The PDK used here is ASAP7 with modified .lib files: the timing, capacitance and power values were changed, while the .lef, .gds and wire RC files are unchanged. All results below are for the modified .lib, and differ from what the original PDK gives.

`src/rtl/poly_fifo_reader.sv`:
```
// rtl/poly_fifo_reader.sv - iNTT polynomial FIFO drain stage: two-line RAM reads to a line stream (optional counters: POLY_FIFO_READER_PERF_EN)
`ifndef ADDR_WIDTH
`define ADDR_WIDTH 3
`endif
`ifndef BIT_WIDTH
`define BIT_WIDTH 16
`endif
`ifndef LINE_SIZE
`define LINE_SIZE 2
`endif

module poly_fifo_reader #(
  parameter int POLY_LINES = 2**`ADDR_WIDTH
) (
  input  logic                               clk,
  input  logic                               rstn,
  input  logic                               sink_empty,
  input  logic [`BIT_WIDTH*`LINE_SIZE-1:0]   sink_dA,
  input  logic [`BIT_WIDTH*`LINE_SIZE-1:0]   sink_dB,
  output logic [`ADDR_WIDTH-1:0]             sink_addrA,
  output logic [`ADDR_WIDTH-1:0]             sink_addrB,
  output logic                               rd_finish,
  output logic                               rd_en,
  output logic [`BIT_WIDTH*`LINE_SIZE-1:0]   out_data,
  output logic                               out_valid,
  input  logic                               out_ready,
  output logic                               out_last
`ifdef POLY_FIFO_READER_PERF_EN
  ,
  output logic [15:0]                        poly_cnt,
  output logic [31:0]                        stall_cnt
`endif
);

  localparam int AW = `ADDR_WIDTH;

  typedef enum logic [2:0] {IDLE, ISSUE, BEAT_A, BEAT_B, FINISH} state_t;

  state_t        state;
  logic [AW-1:0] k;
  logic [AW-1:0] pair;
  logic          last_pair;
  logic          adv;

  assign last_pair = (k == AW'(POLY_LINES/2 - 1));
  // Accepting a non-final B line immediately fetches the next pair so A data lands on the next cycle.
  assign adv       = (state == BEAT_B) && out_ready && !last_pair;
  assign rd_en     = (state == ISSUE) || adv;
  assign pair      = adv ? k + AW'(1) : k;

  // Addresses are only meaningful alongside the read strobe; park them at zero otherwise.
  always_comb begin
    sink_addrA = '0;
    sink_addrB = '0;
    if (rd_en) begin
      sink_addrA = pair << 1;
      sink_addrB = (pair << 1) + AW'(1);
    end
  end

  // RAM output holds between reads, so the line is steered straight from the sink port.
  always_comb begin
    out_data = '0;
    case (state)
      BEAT_A:  out_data = sink_dA;
      BEAT_B:  out_data = sink_dB;
      default: out_data = '0;
    endcase
  end

  // Sequencer: claim a slot, issue pair reads, stream A then B, release the slot on FINISH.
  always_ff @(posedge clk) begin
    if (!rstn) begin
      state     <= IDLE;
      k         <= '0;
      out_valid <= 1'b0;
      out_last  <= 1'b0;
      rd_finish <= 1'b1;
    end else begin
      case (state)
        IDLE: begin
          if (!sink_empty) begin
            k         <= '0;
            rd_finish <= 1'b0;
            state     <= ISSUE;
          end
        end
        ISSUE: begin
          out_valid <= 1'b1;
          state     <= BEAT_A;
        end
        BEAT_A: begin
          if (out_ready) begin
            out_last <= last_pair;
            state    <= BEAT_B;
          end
        end
        BEAT_B: begin
          if (out_ready) begin
            out_last <= 1'b0;
            if (last_pair) begin
              out_valid <= 1'b0;
              rd_finish <= 1'b1;
              state     <= FINISH;
            end else begin
              k     <= k + AW'(1);
              state <= BEAT_A;
            end
          end
        end
        FINISH: begin
          k     <= '0;
          state <= IDLE;
        end
        default: state <= IDLE;
      endcase
    end
  end

`ifdef POLY_FIFO_READER_PERF_EN
  // Saturating activity counters: completed polynomials and backpressured cycles.
  always_ff @(posedge clk) begin
    if (!rstn) begin
      poly_cnt  <= '0;
      stall_cnt <= '0;
    end else begin
      if (state == FINISH && poly_cnt != 16'hFFFF)
        poly_cnt <= poly_cnt + 16'd1;
      if (out_valid && !out_ready && stall_cnt != 32'hFFFF_FFFF)
        stall_cnt <= stall_cnt + 32'd1;
    end
  end
`endif

endmodule

```
`config.mk`:
```
export PLATFORM = asap7
export DESIGN_NAME = poly_fifo_reader
export DESIGN_NICKNAME = d
export VERILOG_FILES = /design/src/rtl/poly_fifo_reader.sv
export SDC_FILE = /design/constraint.sdc
export NUM_CORES = 1
export LEC_CHECK = 0
export ABC_AREA = 1
export BUFFER_PORTS_ARGS = -buffer_cell BUFx4_ASAP7_75t_R
export CORE_MARGIN = 1.2
export CORE_UTILIZATION = 44
export CORNER = WC
export CTS_CLUSTER_SIZE = 14
export DETAILED_ROUTE_END_ITERATION = 8
export PLACE_DENSITY_LB_ADDON = 0.08
export SLEW_MARGIN = 10
export SYNTH_ARGS = -nofsm -noshare
export SYNTH_HDL_FRONTEND = slang
export SYNTH_SLANG_ARGS = --single-unit
export WC_NLDM_LIB_FILES = /design/modified/asap7sc7p5t_AO_RVT_SS_nldm_211120.lib /design/modified/asap7sc7p5t_INVBUF_RVT_SS_nldm_220122.lib /design/modified/asap7sc7p5t_OA_RVT_SS_nldm_211120.lib /design/modified/asap7sc7p5t_SIMPLE_RVT_SS_nldm_211120.lib /design/modified/asap7sc7p5t_SEQ_RVT_SS_nldm_220123.lib
```
`constraint.sdc`:
```
# times in ps, capacitances in fF
create_clock -name clk -period 397 [get_ports clk]
set_clock_uncertainty 5 [all_clocks]
set_input_delay 79.4 -clock clk [delete_from_list [all_inputs] [get_ports clk]]
set_output_delay 79.4 -clock clk [all_outputs]
set_load 0.5 [all_outputs]
```
`asap7_excerpts/config.mk`:
```
# Some lines of asap7/config.mk
# The design's config.mk overrides what is set with ?=.
export DONT_USE_CELLS          = *x1p*_ASAP7* *xp*_ASAP7*
export DONT_USE_CELLS          += SDF* ICG*
export IO_PLACER_H             ?= M4
export IO_PLACER_V             ?= M5
export PLACE_DENSITY ?= 0.60
export MIN_ROUTING_LAYER       ?= M2
export MIN_CLK_ROUTING_LAYER   ?= M4
export MAX_ROUTING_LAYER       ?= M7
```
`asap7_excerpts/tech.lef`:
```
# Some lines of asap7/lef/asap7_tech_1x_201209.lef
LAYER M1
  TYPE ROUTING ;
  DIRECTION VERTICAL ;
  PITCH 0.036 ;
  WIDTH 0.018 ;
END M1
LAYER M2
  TYPE ROUTING ;
  DIRECTION HORIZONTAL ;
  WIDTH 0.018 ;
  PITCH 0.045 0.036 ;
END M2
LAYER M3
  TYPE ROUTING ;
  DIRECTION VERTICAL ;
  PITCH 0.036 ;
  WIDTH 0.018 ;
END M3
LAYER M4
  TYPE ROUTING ;
  DIRECTION HORIZONTAL ;
  PITCH 0.048 ;
  WIDTH 0.024 ;
END M4
LAYER M5
  TYPE ROUTING ;
  DIRECTION VERTICAL ;
  PITCH 0.048 ;
  WIDTH 0.024 ;
END M5
LAYER M6
  TYPE ROUTING ;
  DIRECTION HORIZONTAL ;
  PITCH 0.064 ;
  WIDTH 0.032 ;
END M6
LAYER M7
  TYPE ROUTING ;
  DIRECTION VERTICAL ;
  PITCH 0.064 ;
  WIDTH 0.032 ;
  TYPE ROUTING ;
  DIRECTION VERTICAL ;
END M7
# Some lines of asap7/lef/asap7sc7p5t_28_R_1x_220121a.lef
SITE asap7sc7p5t
  CLASS CORE ;
  SIZE 0.054 BY 0.270 ;
END asap7sc7p5t
```
`asap7_excerpts/setRC.tcl`:
```
# Some lines of asap7/setRC.tcl
# Resistance in kohm and capacitance in fF, per um of wire. Final timing uses extracted values instead.
set_layer_rc -layer M2 -resistance 4.62311E-02 -capacitance 1.84542E-01
set_layer_rc -layer M3 -resistance 3.63251E-02 -capacitance 1.53955E-01
set_layer_rc -layer M4 -resistance 2.03083E-02 -capacitance 1.89434E-01
set_layer_rc -layer M5 -resistance 1.93005E-02 -capacitance 1.71593E-01
set_layer_rc -layer M6 -resistance 1.18619E-02 -capacitance 1.76146E-01
set_layer_rc -layer M7 -resistance 1.25311E-02 -capacitance 1.47030E-01
set_wire_rc -signal -resistance 3.23151E-02 -capacitance 1.73323E-01
set_wire_rc -clock -resistance 5.13971E-02 -capacitance 1.44549E-01
```
`asap7_excerpts/modified/cells.lib`:
```
/* modified .lib: these are not the original PDK's values */
/* Excerpt of the modified library that the flow read. It holds, for a selection of cell families,
   the type with the most total area after synthesis (run 1). Some cells of the worst setup path
   after synthesis (run 1) are included. Some of that path's arcs have their delay table, with only
   the index points near the path's slews and loads. Where several tables fit an arc's edges, the
   slowest sets its delay; tables that set no delay on this path are left out. The other tables are
   samples, cut to their first index points. All files have the units and conditions of the first.
   Other cells, attributes and tables are omitted. */
/* /design/modified/asap7sc7p5t_AO_RVT_SS_nldm_211120.lib (modified) */
library (asap7sc7p5t_AO_RVT_SS_nldm_211120) {
  delay_model : table_lookup;
  capacitive_load_unit (1,ff);
  leakage_power_unit : "1pW";
  time_unit : "1ps";
  voltage_unit : "1V";
  input_threshold_pct_fall : 50;
  input_threshold_pct_rise : 50;
  nom_voltage : 0.63;
  output_threshold_pct_fall : 50;
  output_threshold_pct_rise : 50;
  slew_lower_threshold_pct_fall : 10;
  slew_lower_threshold_pct_rise : 10;
  slew_upper_threshold_pct_fall : 90;
  slew_upper_threshold_pct_rise : 90;
  lu_table_template (delay_template_7x7_x1) {
    variable_1 : input_net_transition;
    variable_2 : total_output_net_capacitance;
  }
  power_lut_template (power_template_7x7_x1) {
    variable_1 : input_transition_time;
    variable_2 : total_output_net_capacitance;
  }
  cell (AO22x1_ASAP7_75t_R) {
    area : 0.13122;
    leakage_power () {
      value : 1404.41;
    }
    pin (Y) {
      direction : output;
      function : "(A1 * A2) + (B1 * B2)";
      timing () {
        related_pin : "B1";
        timing_sense : positive_unate;
        timing_type : combinational;
        when : "(!A1 * A2 * B2)";
        cell_fall (delay_template_7x7_x1) {
          index_1 ("10, 20, 40");
          index_2 ("0.72, 1.44, 2.88");
          values ( \
            "34.3593, 38.8567, 46.397", \
            "36.8981, 41.413, 48.9476", \
            "42.59, 47.1282, 54.6119" \
          );
        }
      }
      internal_power () {
        related_pin : "B2";
        when : "(!A1 * !A2 * B1)";
        rise_power (power_template_7x7_x1) {
          index_1 ("5, 10");
          index_2 ("0.72, 1.44");
          values ( \
            "0.118504, 0.122925", \
            "0.116266, 0.120416" \
          );
        }
      }
    }
    pin (A1) {
      direction : input;
      capacitance : 0.281406;
    }
    pin (A2) {
      direction : input;
      capacitance : 0.30835;
    }
    pin (B1) {
      direction : input;
      capacitance : 0.299546;
    }
    pin (B2) {
      direction : input;
      capacitance : 0.320259;
    }
  }
}
/* /design/modified/asap7sc7p5t_INVBUF_RVT_SS_nldm_220122.lib (modified) */
library (asap7sc7p5t_INVBUF_RVT_SS_nldm_211120) {
  lu_table_template (delay_template_7x7_x1) {
    variable_1 : input_net_transition;
    variable_2 : total_output_net_capacitance;
  }
  power_lut_template (power_template_7x7_x1) {
    variable_1 : input_transition_time;
    variable_2 : total_output_net_capacitance;
  }
  cell (BUFx2_ASAP7_75t_R) {
    area : 0.0729;
    leakage_power () {
      value : 2187.64;
    }
    pin (Y) {
      direction : output;
      function : "A";
      timing () {
        related_pin : "A";
        timing_sense : positive_unate;
        timing_type : combinational;
        cell_fall (delay_template_7x7_x1) {
          index_1 ("5, 10, 20");
          index_2 ("1.44, 2.88");
          values ( \
            "18.5524, 21.666", \
            "19.6593, 22.7628", \
            "22.0821, 25.1967" \
          );
        }
      }
      internal_power () {
        related_pin : "A";
        rise_power (power_template_7x7_x1) {
          index_1 ("5, 10");
          index_2 ("1.44, 2.88");
          values ( \
            "0.147889, 0.154625", \
            "0.145844, 0.152355" \
          );
        }
      }
    }
    pin (A) {
      direction : input;
      capacitance : 0.572345;
    }
  }
  cell (INVx1_ASAP7_75t_R) {
    area : 0.04374;
    leakage_power () {
      value : 940.52;
    }
    pin (Y) {
      direction : output;
      function : "!A";
      timing () {
        related_pin : "A";
        timing_sense : negative_unate;
        timing_type : combinational;
        cell_rise (delay_template_7x7_x1) {
          index_1 ("5, 10, 20");
          index_2 ("0.72, 1.44");
          values ( \
            "7.05458, 10.3825", \
            "8.3109, 11.6618", \
            "10.7991, 14.2204" \
          );
        }
      }
    }
    pin (A) {
      direction : input;
      capacitance : 0.578766;
    }
  }
}
/* /design/modified/asap7sc7p5t_OA_RVT_SS_nldm_211120.lib (modified) */
library (asap7sc7p5t_OA_RVT_SS_nldm_211120) {
  lu_table_template (delay_template_7x7_x1) {
    variable_1 : input_net_transition;
    variable_2 : total_output_net_capacitance;
  }
  cell (OAI21x1_ASAP7_75t_R) {
    area : 0.11664;
    leakage_power () {
      value : 2539.25;
    }
    pin (Y) {
      direction : output;
      function : "(!A1 * !A2) + (!B)";
      timing () {
        related_pin : "A1";
        timing_sense : negative_unate;
        timing_type : combinational;
        cell_rise (delay_template_7x7_x1) {
          index_1 ("5, 10");
          index_2 ("0.72, 1.44");
          values ( \
            "13.6009, 17.8095", \
            "14.8706, 19.0592" \
          );
        }
      }
    }
    pin (A1) {
      direction : input;
      capacitance : 0.874004;
    }
    pin (A2) {
      direction : input;
      capacitance : 0.743212;
    }
    pin (B) {
      direction : input;
      capacitance : 0.992426;
    }
  }
}
/* /design/modified/asap7sc7p5t_SIMPLE_RVT_SS_nldm_211120.lib (modified) */
library (asap7sc7p5t_SIMPLE_RVT_SS_nldm_211120) {
  lu_table_template (delay_template_7x7_x1) {
    variable_1 : input_net_transition;
    variable_2 : total_output_net_capacitance;
  }
  cell (AND2x2_ASAP7_75t_R) {
    area : 0.08748;
    leakage_power () {
      value : 2574.64;
    }
    pin (Y) {
      direction : output;
      function : "(A * B)";
      timing () {
        related_pin : "B";
        timing_sense : positive_unate;
        timing_type : combinational;
        cell_fall (delay_template_7x7_x1) {
          index_1 ("20, 40");
          index_2 ("1.44, 2.88");
          values ( \
            "22.2477, 25.3502", \
            "27.0005, 30.0462" \
          );
        }
      }
    }
    pin (A) {
      direction : input;
      capacitance : 0.483296;
    }
    pin (B) {
      direction : input;
      capacitance : 0.529619;
    }
  }
  cell (NAND2x1_ASAP7_75t_R) {
    area : 0.08748;
    leakage_power () {
      value : 1121.89;
    }
    pin (Y) {
      direction : output;
      function : "(!A) + (!B)";
      timing () {
        related_pin : "A";
        timing_sense : negative_unate;
        timing_type : combinational;
        cell_rise (delay_template_7x7_x1) {
          index_1 ("5, 10, 20");
          index_2 ("0.72, 1.44, 2.88");
          values ( \
            "11.0202, 14.5146, 21.3561", \
            "12.2307, 15.7551, 22.625", \
            "14.8352, 18.3382, 25.2083" \
          );
        }
      }
    }
    pin (A) {
      direction : input;
      capacitance : 0.971144;
    }
    pin (B) {
      direction : input;
      capacitance : 0.970666;
    }
  }
  cell (NOR3x1_ASAP7_75t_R) {
    area : 0.16038;
    leakage_power () {
      value : 1419.65;
    }
    pin (Y) {
      direction : output;
      function : "(!A * !B * !C)";
    }
    pin (A) {
      direction : input;
      capacitance : 1.13772;
    }
    pin (B) {
      direction : input;
      capacitance : 1.10285;
    }
    pin (C) {
      direction : input;
      capacitance : 1.06134;
    }
  }
  cell (NOR3x2_ASAP7_75t_R) {
    area : 0.2916;
    pin (Y) {
      direction : output;
      function : "(!A * !B * !C)";
      timing () {
        related_pin : "C";
        timing_sense : negative_unate;
        timing_type : combinational;
        cell_fall (delay_template_7x7_x1) {
          index_1 ("40, 80");
          index_2 ("2.88, 5.76, 11.52");
          values ( \
            "21.012, 25.8506, 34.7686", \
            "29.0827, 35.1045, 44.9437" \
          );
        }
      }
    }
    pin (A) {
      direction : input;
      capacitance : 2.30316;
    }
    pin (B) {
      direction : input;
      capacitance : 2.24185;
    }
    pin (C) {
      direction : input;
      capacitance : 2.06099;
    }
  }
  cell (OR3x1_ASAP7_75t_R) {
    area : 0.08748;
    leakage_power () {
      value : 1021.48;
    }
    pin (Y) {
      direction : output;
      function : "(A) + (B) + (C)";
      timing () {
        related_pin : "A";
        timing_sense : positive_unate;
        timing_type : combinational;
        cell_rise (delay_template_7x7_x1) {
          index_1 ("5, 10, 20");
          index_2 ("0.72, 1.44");
          values ( \
            "12.3205, 15.4417", \
            "13.4374, 16.574", \
            "15.6649, 18.7848" \
          );
        }
      }
    }
    pin (A) {
      direction : input;
      capacitance : 0.609589;
    }
    pin (B) {
      direction : input;
      capacitance : 0.567102;
    }
    pin (C) {
      direction : input;
      capacitance : 0.567681;
    }
  }
  cell (TIELOx1_ASAP7_75t_R) {
    area : 0.04374;
    leakage_power () {
      value : 1.94845;
    }
    pin (L) {
      direction : output;
      function : "0";
    }
  }
  cell (XNOR2x2_ASAP7_75t_R) {
    area : 0.16038;
    leakage_power () {
      value : 2787.97;
    }
    pin (Y) {
      direction : output;
      function : "(A * B) + (!A * !B)";
      timing () {
        related_pin : "A";
        timing_sense : positive_unate;
        timing_type : combinational;
        when : "B";
        cell_rise (delay_template_7x7_x1) {
          index_1 ("5, 10");
          index_2 ("1.44, 2.88");
          values ( \
            "25.4585, 30.1568", \
            "26.515, 31.215" \
          );
        }
      }
    }
    pin (A) {
      direction : input;
      capacitance : 0.775884;
    }
    pin (B) {
      direction : input;
      capacitance : 0.73856;
    }
  }
}
/* /design/modified/asap7sc7p5t_SEQ_RVT_SS_nldm_220123.lib (modified) */
library (asap7sc7p5t_SEQ_RVT_SS_nldm_220123) {
  lu_table_template (delay_template_7x7) {
    variable_1 : input_net_transition;
    variable_2 : total_output_net_capacitance;
  }
  power_lut_template (passive_power_template_7x1) {
    variable_1 : input_transition_time;
  }
  cell (DFFHQNx1_ASAP7_75t_R) {
    area : 0.2916;
    leakage_power () {
      value : 3337.13;
    }
    pin (QN) {
      direction : output;
      function : "IQN";
      timing () {
        related_pin : "CLK";
        timing_sense : non_unate;
        timing_type : rising_edge;
        cell_rise (delay_template_7x7) {
          index_1 ("5, 10, 20");
          index_2 ("5.76, 11.52");
          values ( \
            "77.1106, 103.71", \
            "78.3734, 104.975", \
            "80.9487, 107.544" \
          );
        }
      }
    }
    pin (CLK) {
      direction : input;
      capacitance : 0.41984;
      internal_power () {
        when : "(!D * !QN)";
        fall_power (passive_power_template_7x1) {
          index_1 ("5, 10, 20");
          values ( \
            "0.537049, 0.534547, 0.529671" \
          );
        }
      }
    }
    pin (D) {
      direction : input;
      capacitance : 0.493242;
    }
    ff (IQN,IQNN) {
      clocked_on : "CLK";
      next_state : "!D";
    }
  }
}
```
Results with the modified .lib:
* Cells and area after synthesis (run 1), for the excerpt's cell types
Cells by type:
- AO22x1 | count 33, total area 4.330 sq um
- BUFx2 | count 43, total area 3.135 sq um
- DFFHQNx1 | count 9, total area 2.624 sq um
- NOR3x1 | count 7, total area 1.123 sq um
- NAND2x1 | count 7, total area 0.612 sq um
- INVx1 | count 12, total area 0.525 sq um
- OAI21x1 | count 4, total area 0.467 sq um
- OR3x1 | count 4, total area 0.350 sq um
- NOR3x2 | count 1, total area 0.292 sq um
- AND2x2 | count 2, total area 0.175 sq um
- XNOR2x2 | count 1, total area 0.160 sq um
- TIELOx1 | count 1, total area 0.044 sq um
- types not in the excerpt (9) | count 28, total area 2.887 sq um
- total | count 152, total area 16.723 sq um

* Slew, load and delay along the worst setup path after synthesis (run 1)
No wires, ideal clock.
Start of the path: kind reg-to-output, launch clock arrival 0.0 ps
Arc by arc:
- DFFHQNx1 | timing arc CLK -> QN, transitions rise -> rise, slew at the input 0.0 ps, load capacitance 6.69 fF, cell delay 80.2 ps
- NOR3x2 | timing arc C -> Y, transitions rise -> fall, slew at the input 76.8 ps, load capacitance 6.13 fF, cell delay 35.0 ps
- AND2x2 | timing arc B -> Y, transitions fall -> fall, slew at the input 36.7 ps, load capacitance 1.40 fF, cell delay 26.1 ps
- AO22x1 | timing arc B1 -> Y, transitions fall -> fall, slew at the input 10.3 ps, load capacitance 0.57 fF, cell delay 33.5 ps
- BUFx2 | timing arc A -> Y, transitions fall -> fall, slew at the input 14.5 ps, load capacitance 1.07 fF, cell delay 20.0 ps
- BUFx2 | timing arc A -> Y, transitions fall -> fall, slew at the input 8.8 ps, load capacitance 0.50 fF, cell delay 17.4 ps
At the end point: arrival time 212.1 ps, data required time 312.6 ps, slack 100.5 ps

Results with the modified .lib:
==> impl_summary.md, run 1 <==
Outcome
The run finished with clean final reports.

Finish
The final layout contains 290 nets. The relative area change from synthesis to final layout is 56.93%. The fraction of final layout cells sized beyond drive strength 1 is 0.5566. The multi-input combinational cells in the finished layout cover a total of 10.32 um^2. The core occupancy in the finished layout is 0.7241.

The count of filler cells inserted in the layout is 208. The antenna diode instance count is 0. Summing all flip-flop and latch instances after layout gives 2.624 um^2.

Clock tree
The post-CTS setup buffer count is 0. The number of hold buffers added after cts is 0. The longest clock path from root to sink contains 2 buffers. The number of clock buffers added by TritonCTS is 3.

The later-pin clock latency in the skew report is 38 ps. After clock tree synthesis, the clock-pin slew on the worst setup and hold paths is 18 ps. The CTS tree is done. The number of clock sinks seen by CTS is 9.

The number of H-tree branching levels is 1. The clock root buffer is BUFx2_ASAP7_75t_R.

GRT
The total global routing overflow is 0. The M2 usage is 0.1612. For this run, global-route usage on M4 was measured as 0.03159. The number of global-route vias before repair is 1635. The routing usage on M3 is 0.1692. Entering global routing, the biggest net connects 38 pins. The routing layer with the top usage in global route is M3.

The global-route wire length before repair is 816 um. Across every metal layer, demand over resource in global routing totals 0.08535.

Timing
Headroom to the max-slew limit came out at 0.7113. The number of hold violations in the final report came to 0. The worst hold margin is 56.74 ps. Timing would allow up to 2714 MHz. For the pin with the worst max-slew slack, the measured transition is 92.40 ps. The clock period minus final worst setup slack is 368.4 ps. Dividing the final minimum period by the clock period gives 0.9280.

The total negative slack for setup checks is 0 ps. The count of endpoints failing setup in the final report is 0. The number of max-slew violations in the final report is 0. Setup repair after global routing left no endpoint under its margin.

Pwr
The internal portion of the total power is 0.0001056 W. The static leakage power is 430.3 nW. The net switching share of the total power is 0.3042. The clock network fraction of total power is 0.107. The maximum VDD drop is 0.001451 V.

The share of total power dissipated in combinational logic is 0.646. The power per cell area is 5806 mW/mm^2. In this run the power spent charging and discharging nets is 0.00004636 W. The share of total power dissipated in sequential elements is 0.248.

Setup path
In this run the worst path has a maximum fanout of 37. The worst setup path is captured at a primary output. STA classifies the critical path startpoint as a flop. STA puts the critical path data required time at 313 ps.

The category of the critical setup timing path is reg -> out. The endpoint arrival time on the critical path is 284 ps.

Floorplan
For this configuration, the core starts out at a cell density of 0.4614. The total die area is 73.36 um^2. The die is 8.565 um wide. The die boundary height is 8.565 um. The area inside the core boundary is 36.25 um^2. Row generation in the floorplan step produced 22 rows.

In this run the count of I/O pins placed on the die edge is 110.

Synth
The number of warnings reported in the yosys synthesis log is 1. By area the synthesized netlist is led by AO22x1_ASAP7_75t_R (26%), BUFx2_ASAP7_75t_R (19%), DFFHQNx1_ASAP7_75t_R (16%). For this run, asynchronously set or reset flops after synthesis account for 0.

The share of the Yosys chip area taken by registers is 0.1569. For this run, the leading register cell type out of synthesis is DFFHQNx1_ASAP7_75t_R. The leading area contributor after synthesis is AO22x1_ASAP7_75t_R. In this run the mean area of a mapped cell was 0.1100 um^2.

The post-synthesis net count is 220. The total standard cell area after synthesis is 16.72 um^2. The number of distinct library cells after synthesis is 21. The number of instances in the synthesized netlist is 152. The post-synthesis register bit count is 9.

In the synthesized netlist, the cells that appear most often are BUFx2_ASAP7_75t_R (43), AO22x1_ASAP7_75t_R (33), INVx1_ASAP7_75t_R (12). In the post-synthesis netlist, the cell with the most instances is BUFx2_ASAP7_75t_R. The share of the synthesized area in the top cell type is 0.2589.

Detailed routing
The number of nets with antenna violations after detailed routing is 0. The total via count in the routed design is 1630. Dividing the detail-routed via count by the number of cells gives 6.151.

The total wire length after detailed routing is 502 um. After detailed routing, the average wire length per cell comes to 1.894 um. The number of remaining DRC errors is 0. The iteration-0 DRC count of the detailed router is 2. The first detailed-routing pass ran for 2 iterations.

Place
The count of input and output buffers is 108. Once detailed placement completed, the half-perimeter wirelength came to 436.5 um. The routability-driven placement congestion ratio is 0.5565.

Run
The number of violations of the max-capacitance limit is 0.

Worst hold path
The type of the most critical hold path is reg -> reg.
-- worst max-delay path, cell delays in order, from the launching register on --
cell and delay [ps]:
DFFHQNx1_ASAP7_75t_R 87, NOR3x2_ASAP7_75t_R 52, NAND2x1_ASAP7_75t_R 36, OR3x1_ASAP7_75t_R 21, OAI21x1_ASAP7_75t_R 15, BUFx4_ASAP7_75t_R 28
-- path summary, 6_finish.rpt --
check	start	to	slack, ps	cells past startpoint
max	state[0]$_SDFFE_PN0P_	sink_addrA[2]	29	5
min	rd_finish$_SDFFE_PN1P_	rd_finish$_SDFFE_PN1P_	57	3
max reg2reg	state[0]$_SDFFE_PN0P_	k[1]$_SDFFE_PN0P_	135	5
min reg2reg	rd_finish$_SDFFE_PN1P_	rd_finish$_SDFFE_PN1P_	57	3
-- cell type report --
type / instances / share of cell area
tap: 44 / 0.04889
tie: 1 / 0.001667
multi-input combinational: 85 / 0.3933
sequential: 9 / 0.1000
timing repair buffer: 108 / 0.4200
inverter: 14 / 0.02500
clock buffer: 4 / 0.01111
-- repair_timing --
| action | in CTS | in global routing |
|---|---|---|
| endpoints found under the setup margin | 0 | 13 |
| endpoints found under the hold margin | 0 | 0 |
| gates resized for setup | 0 | 1 |
-- state kept, by name, indices dropped and copies added (netlist names) --
register / cells
rd_finish: 1
state: 3
out_last: 1
out_valid: 1
k: 3
-- power by group through the flow --
stage	combinational (W)	clock, W	sequential [W]
after CTS	0.0000989	0.0000164	0.0000376
after global routing	0.000103	0.0000171	0.0000381
final	0.0000984	0.0000162	0.0000378
after floorplan	0.0000680	0	0.0000379
after global placement	0.0000976	0	0.0000381
after detailed placement	0.0000986	0	0.0000383
-- metal layers --
| metal | share of wire | wire, um | up-vias |
|---|---|---|---|
| M1 | - | - | 629 |
| M2 | 0.32 | 162 | 785 |
| M3 | 0.45 | 228 | 142 |
| M4 | 0.098 | 49 | 74 |
| M5 | 0.12 | 61 | 0 |
| M6 | 0 | 0 | 0 |
| M7 | 0 | 0 | - |
-- logic make-up (layout without fill, tap and decap cells) --
family,count (synthesis),after routing,share of synthesized area
AOI/OAI and AO/OA,47,47,0.3548
xor gates and xnor gates,2,2,0.01918
buffers and inverters,57,126,0.2267
DFF,9,9,0.1569
other,1,1,0.002616
and+or+nand+nor,36,36,0.2398
-- layout by cell type (no fill, tap or decap), drive strengths merged --
cell type and instances:
AND2 2, AND3 2, AND4 1, AO21 1
AO22 33, AOI21 9, BUF 112, DFFHQN 9
INV 14, NAND2 9, NOR2 10, NOR3 8
OAI21 4, OR3 4, TIELO 1, XNOR2 1
XOR2 1
-- through the flow --
step                power (W)  std cells  instance area, um^2  setup WS, ps
floorplan           0.0001059        152                16.72         100.5
global placement    0.0001357        261                25.89         66.45
detailed placement  0.0001369        261                25.89         58.20
CTS                 0.0001529        265                26.19         14.97
global route        0.0001587        265                26.24         13.99
finish              0.0001524        265                26.24         28.60
Power figures use the tool's default switching activity.
==> run 2: changes to the inputs <==
--- a/constraint.sdc
+++ b/constraint.sdc
@@ -4,3 +4,3 @@
 set_input_delay 79.4 -clock clk [delete_from_list [all_inputs] [get_ports clk]]
 set_output_delay 79.4 -clock clk [all_outputs]
-set_load 0.5 [all_outputs]
+set_load 2 [all_outputs]
Results with the modified .lib:
==> run 2 against run 1 <==
Compared with the run above: clock power about the same; fmax hardly changed; first-iteration DRC count grew to 14 times the previous value; setup slack better by 0.31 ps; sequential share of layout area about the same; cell count increased by 0.38%; critical path type unchanged; largest power group unchanged.
==> impl_summary.md, run 2 (synthesized netlist as in run 1, its figures left out) <==
GRT
The total global routing overflow came to 0 (unchanged). The M4 usage is 0.03431 (+0.002723). The number of global-route vias before repair is 1576 (-3.6%).

M3 is the most crowded layer. The global-route wire length before repair came to 798 um (-2.2%). The global-route total usage across every layer came to 0.08355 (-0.001802). The largest net degree at the start of global routing was 38 (unchanged). The M2 usage is 0.1583 (-0.002802). The routing usage on M3 came to 0.1676 (-0.001672).

Detailed routing
The detailed-route vias per instance is 6.026 (-2.0%). The wire length the detailed router placed on M2 came to 163 um (+0.62%). The sum of M3 wire segment lengths after detailed routing was 226 um (-0.88%).

The number of optimization iterations in the first detailed-route pass came to 4 (+2). The total via count in the routed design came to 1603 (-1.7%). The iteration-0 DRC count of the detailed router is 28 (+26). The number of remaining DRC errors came to 0 (unchanged). The number of nets with antenna violations after detailed routing is 0 (unchanged).

The total wire length after detailed routing came to 489 um (-2.6%). The routed length on M4 is 46 um (-6.1%). The per-cell routed wire length is 1.838 um (-3.0%).

Setup path
The endpoint arrival time on the critical path is 284 ps (about the same). The category of the critical setup timing path is reg -> out. The worst setup path is captured at a primary output. STA classifies the critical path startpoint as a flop. The required arrival time at the worst endpoint came to 313 ps (about the same). The maximum fanout count along the critical path is 37 (unchanged).

Floorplan
The I/O pin total was 110 (unchanged). The total die area is 73.36 um^2 (unchanged). The row count is 22 (unchanged).

The initial core utilization was 0.4614 (unchanged). The floorplan die width was 8.565 um (unchanged). The die boundary height came to 8.565 um (unchanged). The area inside the core boundary is 36.25 um^2 (unchanged).

Clock tree
The CTS tree is done. The number of buffers created by CTS was 3 (unchanged). The number of instances resized during post-cts repair is 0 (unchanged). The clock-pin slew reported for the worst setup and hold paths after clock tree synthesis is 18 ps (about the same). The buffer depth of the longest clock path was 2 (unchanged). The tree is rooted in a BUFx2_ASAP7_75t_R. The post-CTS setup buffer count is 0 (unchanged). The number of clock sinks seen by CTS is 9 (unchanged). The number of H-tree branching levels is 1 (unchanged). The number of hold buffers added after cts was 0 (unchanged). The later-pin clock latency in the skew report is 37 ps (about the same).

Finish
The sequential standard cell area is 2.624 um^2 (unchanged). The area of combinational cells with multiple inputs was 10.26 um^2 (-0.56%). Leaving out fill and tap cells, the most frequent cell in the layout is BUFx4_ASAP7_75t_R. In the final layout, the registers with the most flip-flops are k: 3 flops, state: 3 flops. The core occupancy in the finished layout is 0.7265 (+0.002413). In the layout the commonest cells are BUFx4_ASAP7_75t_R (108), AO22x1_ASAP7_75t_R (33), INVx1_ASAP7_75t_R (12).

The antenna diode instance count came to 0 (unchanged). The fraction of final layout cells sized beyond drive strength 1 is 0.5541 (-0.002507). The count of filler cells inserted in the layout is 219 (+5.3%). Relative to the synthesized area, the layout overhead comes to 57.46%. The total number of nets in the final design came to 291 (+0.34%).

Timing
The measured slew at the worst slew-check pin is 89.94 ps (-2.463 ps). The number of hold violations in the final report was 0 (unchanged). The total negative slack for setup checks came to 0 ps (unchanged).

The number of max-slew violations in the final report is 0 (unchanged). The post-route clock period utilization is 0.9272 (about the same). The maximum clock rate is 2717 MHz (about the same).

Setup repair after global routing left no endpoint under its margin. The clock period minus final worst setup slack is 368.1 ps (-0.3136 ps). The worst slew margin relative to its limit came to 0.7190 (+0.007697). The count of endpoints failing setup in the final report was 0 (unchanged).

Place
The detailed placement HPWL is 432.9 um (-0.82%). The count of input and output buffers is 108 (unchanged). The routability-driven placement congestion ratio is 0.5557 (-0.14%).

Worst hold path
The type of the most critical hold path is reg -> reg.

Run
The number of violations of the max-capacitance limit is 0 (unchanged).

Outcome
The run finished with clean final reports.

Pwr
The maximum VDD drop is 0.001526 V (+5.1%). The static leakage power is 435.0 nW (+1.1%). The power per cell area was 6130 mW/mm^2 (+5.6%).
[run 2: changes by cell type in the layout (fill, tap and decap cells not counted), sizes merged]
cell  delta
BUF      +1
[run 2: critical path: stages (launching register included)]
cell and delay (ps):
DFFHQNx1_ASAP7_75t_R 86, NOR3x2_ASAP7_75t_R 52, NAND2x1_ASAP7_75t_R 36, OR3x1_ASAP7_75t_R 21, OAI21x1_ASAP7_75t_R 16, BUFx4_ASAP7_75t_R 30
[run 2: worst paths after layout]
path | startpoint | endpoint | slack [ps] | depth (start not counted)
worst min register to register | rd_finish$_SDFFE_PN1P_ | rd_finish$_SDFFE_PN1P_ | 57 | 3
worst min-delay path | rd_finish$_SDFFE_PN1P_ | rd_finish$_SDFFE_PN1P_ | 57 | 3
worst max register to register | state[2]$_SDFFE_PN0P_ | k[1]$_SDFFE_PN0P_ | 136 | 6
worst max-delay path | state[0]$_SDFFE_PN0P_ | sink_addrB[2] | 29 | 5
[run 2: routing by layer]
metal / up-vias / part of all wire
M6: 0 / 0
M3: 135 / 0.46
M2: 764 / 0.33
M7: - / 0
M5: 0 / 0.11
M4: 73 / 0.094
M1: 631 / -
[run 2: area by class of cell]
class | instances | share of cell area
tap | 44 | 0.04873
timing repair buffer | 109 | 0.4241
inverter | 14 | 0.02492
sequential | 9 | 0.09967
multi-input combinational | 85 | 0.3898
tie | 1 | 0.001661
clock buffer | 4 | 0.01107
[run 2: where the power goes]
part / switching (W) / total, W / internal [W]
combinational: 0.0000423 / 0.000108 / 0.0000652
clock: 0.00000735 / 0.0000160 / 0.00000862
sequential: 0.00000466 / 0.0000376 / 0.0000329
[run 2: metrics by stage]
step	total power, W	cell area, um^2	hold slack [ps]	setup WS, ps	instances
2_1_floorplan	0.0001150	16.72	62.88	92.88	152
3_3_place_gp	0.0001459	26.04	55.05	75.43	262
3_5_place_dp	0.0001467	26.04	56.90	70.76	262
4_1_cts	0.0001626	26.33	57.06	28.50	266
5_1_grt	0.0001681	26.33	60.75	13.30	266
6_report	0.0001614	26.33	56.61	28.92	266
==> run 3: changes to the inputs <==
- BUFFER_PORTS_ARGS: -buffer_cell BUFx4_ASAP7_75t_R -> -buffer_cell BUFx2_ASAP7_75t_R
Results with the modified .lib:
==> run 3 against run 2 <==
Compared with the run above: via count fell by 0.94%; sequential cell count did not move; largest power group unchanged; register-to-register slack improved by 3 ps; sequential power barely moved; critical endpoint is now sink_addrB[1]; count of clock-buffer cells in the layout did not move; global-route usage fell by 0.80 points; sequential share of layout area rose by 1.4 points.
==> impl_summary.md, run 3 (synthesized netlist as in run 1, its figures left out) <==
Outcome
The flow ran to the end, and the final reports show no timing, DRC or antenna violations.

Clock tree
The CTS tree is done. The number of clock sinks seen by CTS is 9 (unchanged). The clock-pin slew reported for the worst setup and hold paths after clock tree synthesis is 21 ps (+3 ps). The later-pin clock latency in the skew report was 39 ps (+2 ps). The buffer depth of the longest clock path was 2 (unchanged). The number of H-tree branching levels was 1 (unchanged). The number of buffers created by CTS came to 3 (unchanged). The number of hold buffers added after cts is 0 (unchanged). The clock root buffer is BUFx2_ASAP7_75t_R.

Floorplan
The initial core utilization is 0.4614 (unchanged). The I/O pin total is 110 (unchanged). The row count came to 22 (unchanged). The total die area is 73.36 um^2 (unchanged). The floorplan die width is 8.565 um (unchanged).

The die boundary height is 8.565 um (unchanged). The area inside the core boundary came to 36.25 um^2 (unchanged).

Timing
The total negative slack for setup checks came to 0 ps (unchanged). The worst slew margin relative to its limit is 0.7172 (-0.001729). The clock period minus final worst setup slack is 365.7 ps (-2.395 ps). The number of hold violations in the final report was 0 (unchanged).

The number of max-slew violations in the final report is 0 (unchanged). The count of endpoints failing setup in the final report was 0 (unchanged). The measured slew at the worst slew-check pin is 90.49 ps (+0.5533 ps). The post-route clock period utilization was 0.9211 (-0.006034).

Setup repair after global routing left no endpoint under its margin. The worst-case setup margin in the final layout is 31.31 ps (+2.396 ps). The maximum clock rate is 2735 MHz (+0.66%).

Detailed routing
The number of optimization iterations in the first detailed-route pass is 3 (-1). The per-cell routed wire length came to 1.766 um (-3.9%). The number of nets with antenna violations after detailed routing is 0 (unchanged). The detailed-route vias per instance was 5.992 (-0.56%). The total via count in the routed design is 1588 (-0.94%).

The number of remaining DRC errors is 0 (unchanged). The iteration-0 DRC count of the detailed router is 20 (-29%). The total wire length after detailed routing is 468 um (-4.3%).

Pwr
The clock network fraction of total power is 0.136 (+0.037). The net switching share of the total power is 0.3685 (+0.03213). The sequential power share was 0.252 (+0.019). The total internal power came to 0.00009420 W (-12%). The maximum VDD drop came to 0.001477 V (-3.2%). The static leakage power came to 304.1 nW (-30%). The combinational fraction of design power is 0.612 (-0.056).

The switching power came to 0.00005515 W (+1.6%). The power per cell area came to 6460 mW/mm^2 (+5.4%).

Place
The detailed placement HPWL was 409.3 um (-5.5%). The routability-driven placement congestion ratio is 0.5580 (+0.41%). The minimum setup slack after placement is 61.81 ps (-8.949 ps).

The count of input and output buffers is 108 (unchanged).

Setup path
The number of buffers and inverters on the critical path is 1 (unchanged). The register-to-register setup slack was 138 ps (+3 ps). The category of the critical setup timing path is reg -> out.

The endpoint arrival time on the critical path came to 281 ps (-2 ps). The nature of the critical path startpoint is a flop. The endpoint class of the critical path is a primary output.

The largest incremental delay on the critical path was 87 ps (about the same). Grouping stages by cell kind, the critical path spends the most delay in flip-flops. The maximum fanout count along the critical path was 37 (unchanged).

Walking the worst path, the cells encountered are NOR3x2 -> AND2x2 -> AO22x1 -> BUFx2. The slowest library cell on the worst path is DFFHQNx1_ASAP7_75t_R. The required arrival time at the worst endpoint came to 313 ps (about the same).

GRT
The total global routing overflow is 0 (unchanged). The global-route total usage across every layer came to 0.07557 (-0.007981). The M2 usage is 0.1398 (-0.01851). The routing usage on M3 is 0.1366 (-0.03092). The largest net degree at the start of global routing is 38 (unchanged). The number of global-route vias before repair is 1538 (-2.4%). The global-route wire length before repair came to 726 um (-9.0%). The M4 usage came to 0.02723 (-0.007081). The routing layer with the top usage in global route is M2.

Worst hold path
The type of the most critical hold path is in -> reg.

Finish
The antenna diode instance count is 0 (unchanged). Leaving out fill and tap cells, the most frequent cells in the layout are BUFx2_ASAP7_75t_R (111), AO22x1_ASAP7_75t_R (33), INVx1_ASAP7_75t_R (12). The total number of nets in the final design is 290 (-0.34%). In the final layout, the registers with the most flip-flops are k: 3 flops, state: 3 flops.

The area growth from synthesis to layout is 38.54%. The fraction of final layout cells sized beyond drive strength 1 was 0.5566 (+0.002507). The most common library cell in the layout ignoring fill and taps is BUFx2_ASAP7_75t_R.

Run
The number of violations of the max-capacitance limit is 0 (unchanged).
run 3: area by class of cell:
cell class,count,area [um^2]
sequential,9,2.624
timing repair buffer,108,7.873
inverter,14,0.6561
tap,44,1.283
tie,1,0.04374
clock buffer,4,0.3645
fill,216,13.08
multi-input combinational,85,10.32
run 3: per-stage QoR:
stage               cells  utilization  hold WS (ps)  area (um^2)  power [W]
finish                265       0.6392         53.07        23.17  0.0001497
detailed placement    261       0.6275         57.00        22.74  0.0001303
global route          265       0.6392         50.37        23.17  0.0001561
floorplan             152            -         62.88        16.72  0.0001150
global placement      261       0.6275         55.17        22.74  0.0001294
CTS                   265       0.6376         53.04        23.11  0.0001501
run 3: worst paths after layout:
path	from	to	depth (start not counted)
max	state[0]$_SDFFE_PN0P_	sink_addrB[1]	4
min	rstn	state[2]$_SDFFE_PN0P_	2
max reg2reg	state[2]$_SDFFE_PN0P_	k[1]$_SDFFE_PN0P_	6
min reg2reg	rd_finish$_SDFFE_PN1P_	rd_finish$_SDFFE_PN1P_	3
run 3: metal layers:
layer | share of wire | wire length [um] | up-vias
M1 | - | - | 629
M5 | 0.17 | 79 | 0
M2 | 0.31 | 146 | 737
M6 | 0 | 0 | 0
M3 | 0.41 | 192 | 143
M7 | 0 | 0 | -
M4 | 0.10 | 49 | 79
run 3: power by group through the flow:
stage | combinational (W) | sequential [W] | clock, W
finish | 0.0000916 | 0.0000377 | 0.0000204
global route | 0.0000964 | 0.0000379 | 0.0000218
CTS | 0.0000923 | 0.0000375 | 0.0000203
detailed placement | 0.0000920 | 0.0000383 | 0
global placement | 0.0000912 | 0.0000382 | 0
floorplan | 0.0000770 | 0.0000379 | 0
run 3: timing repair:
action                                  4_1_cts  5_1_grt
resized for setup                             0        1
endpoints found under the setup margin        0       22
setup buffers                                 0        0
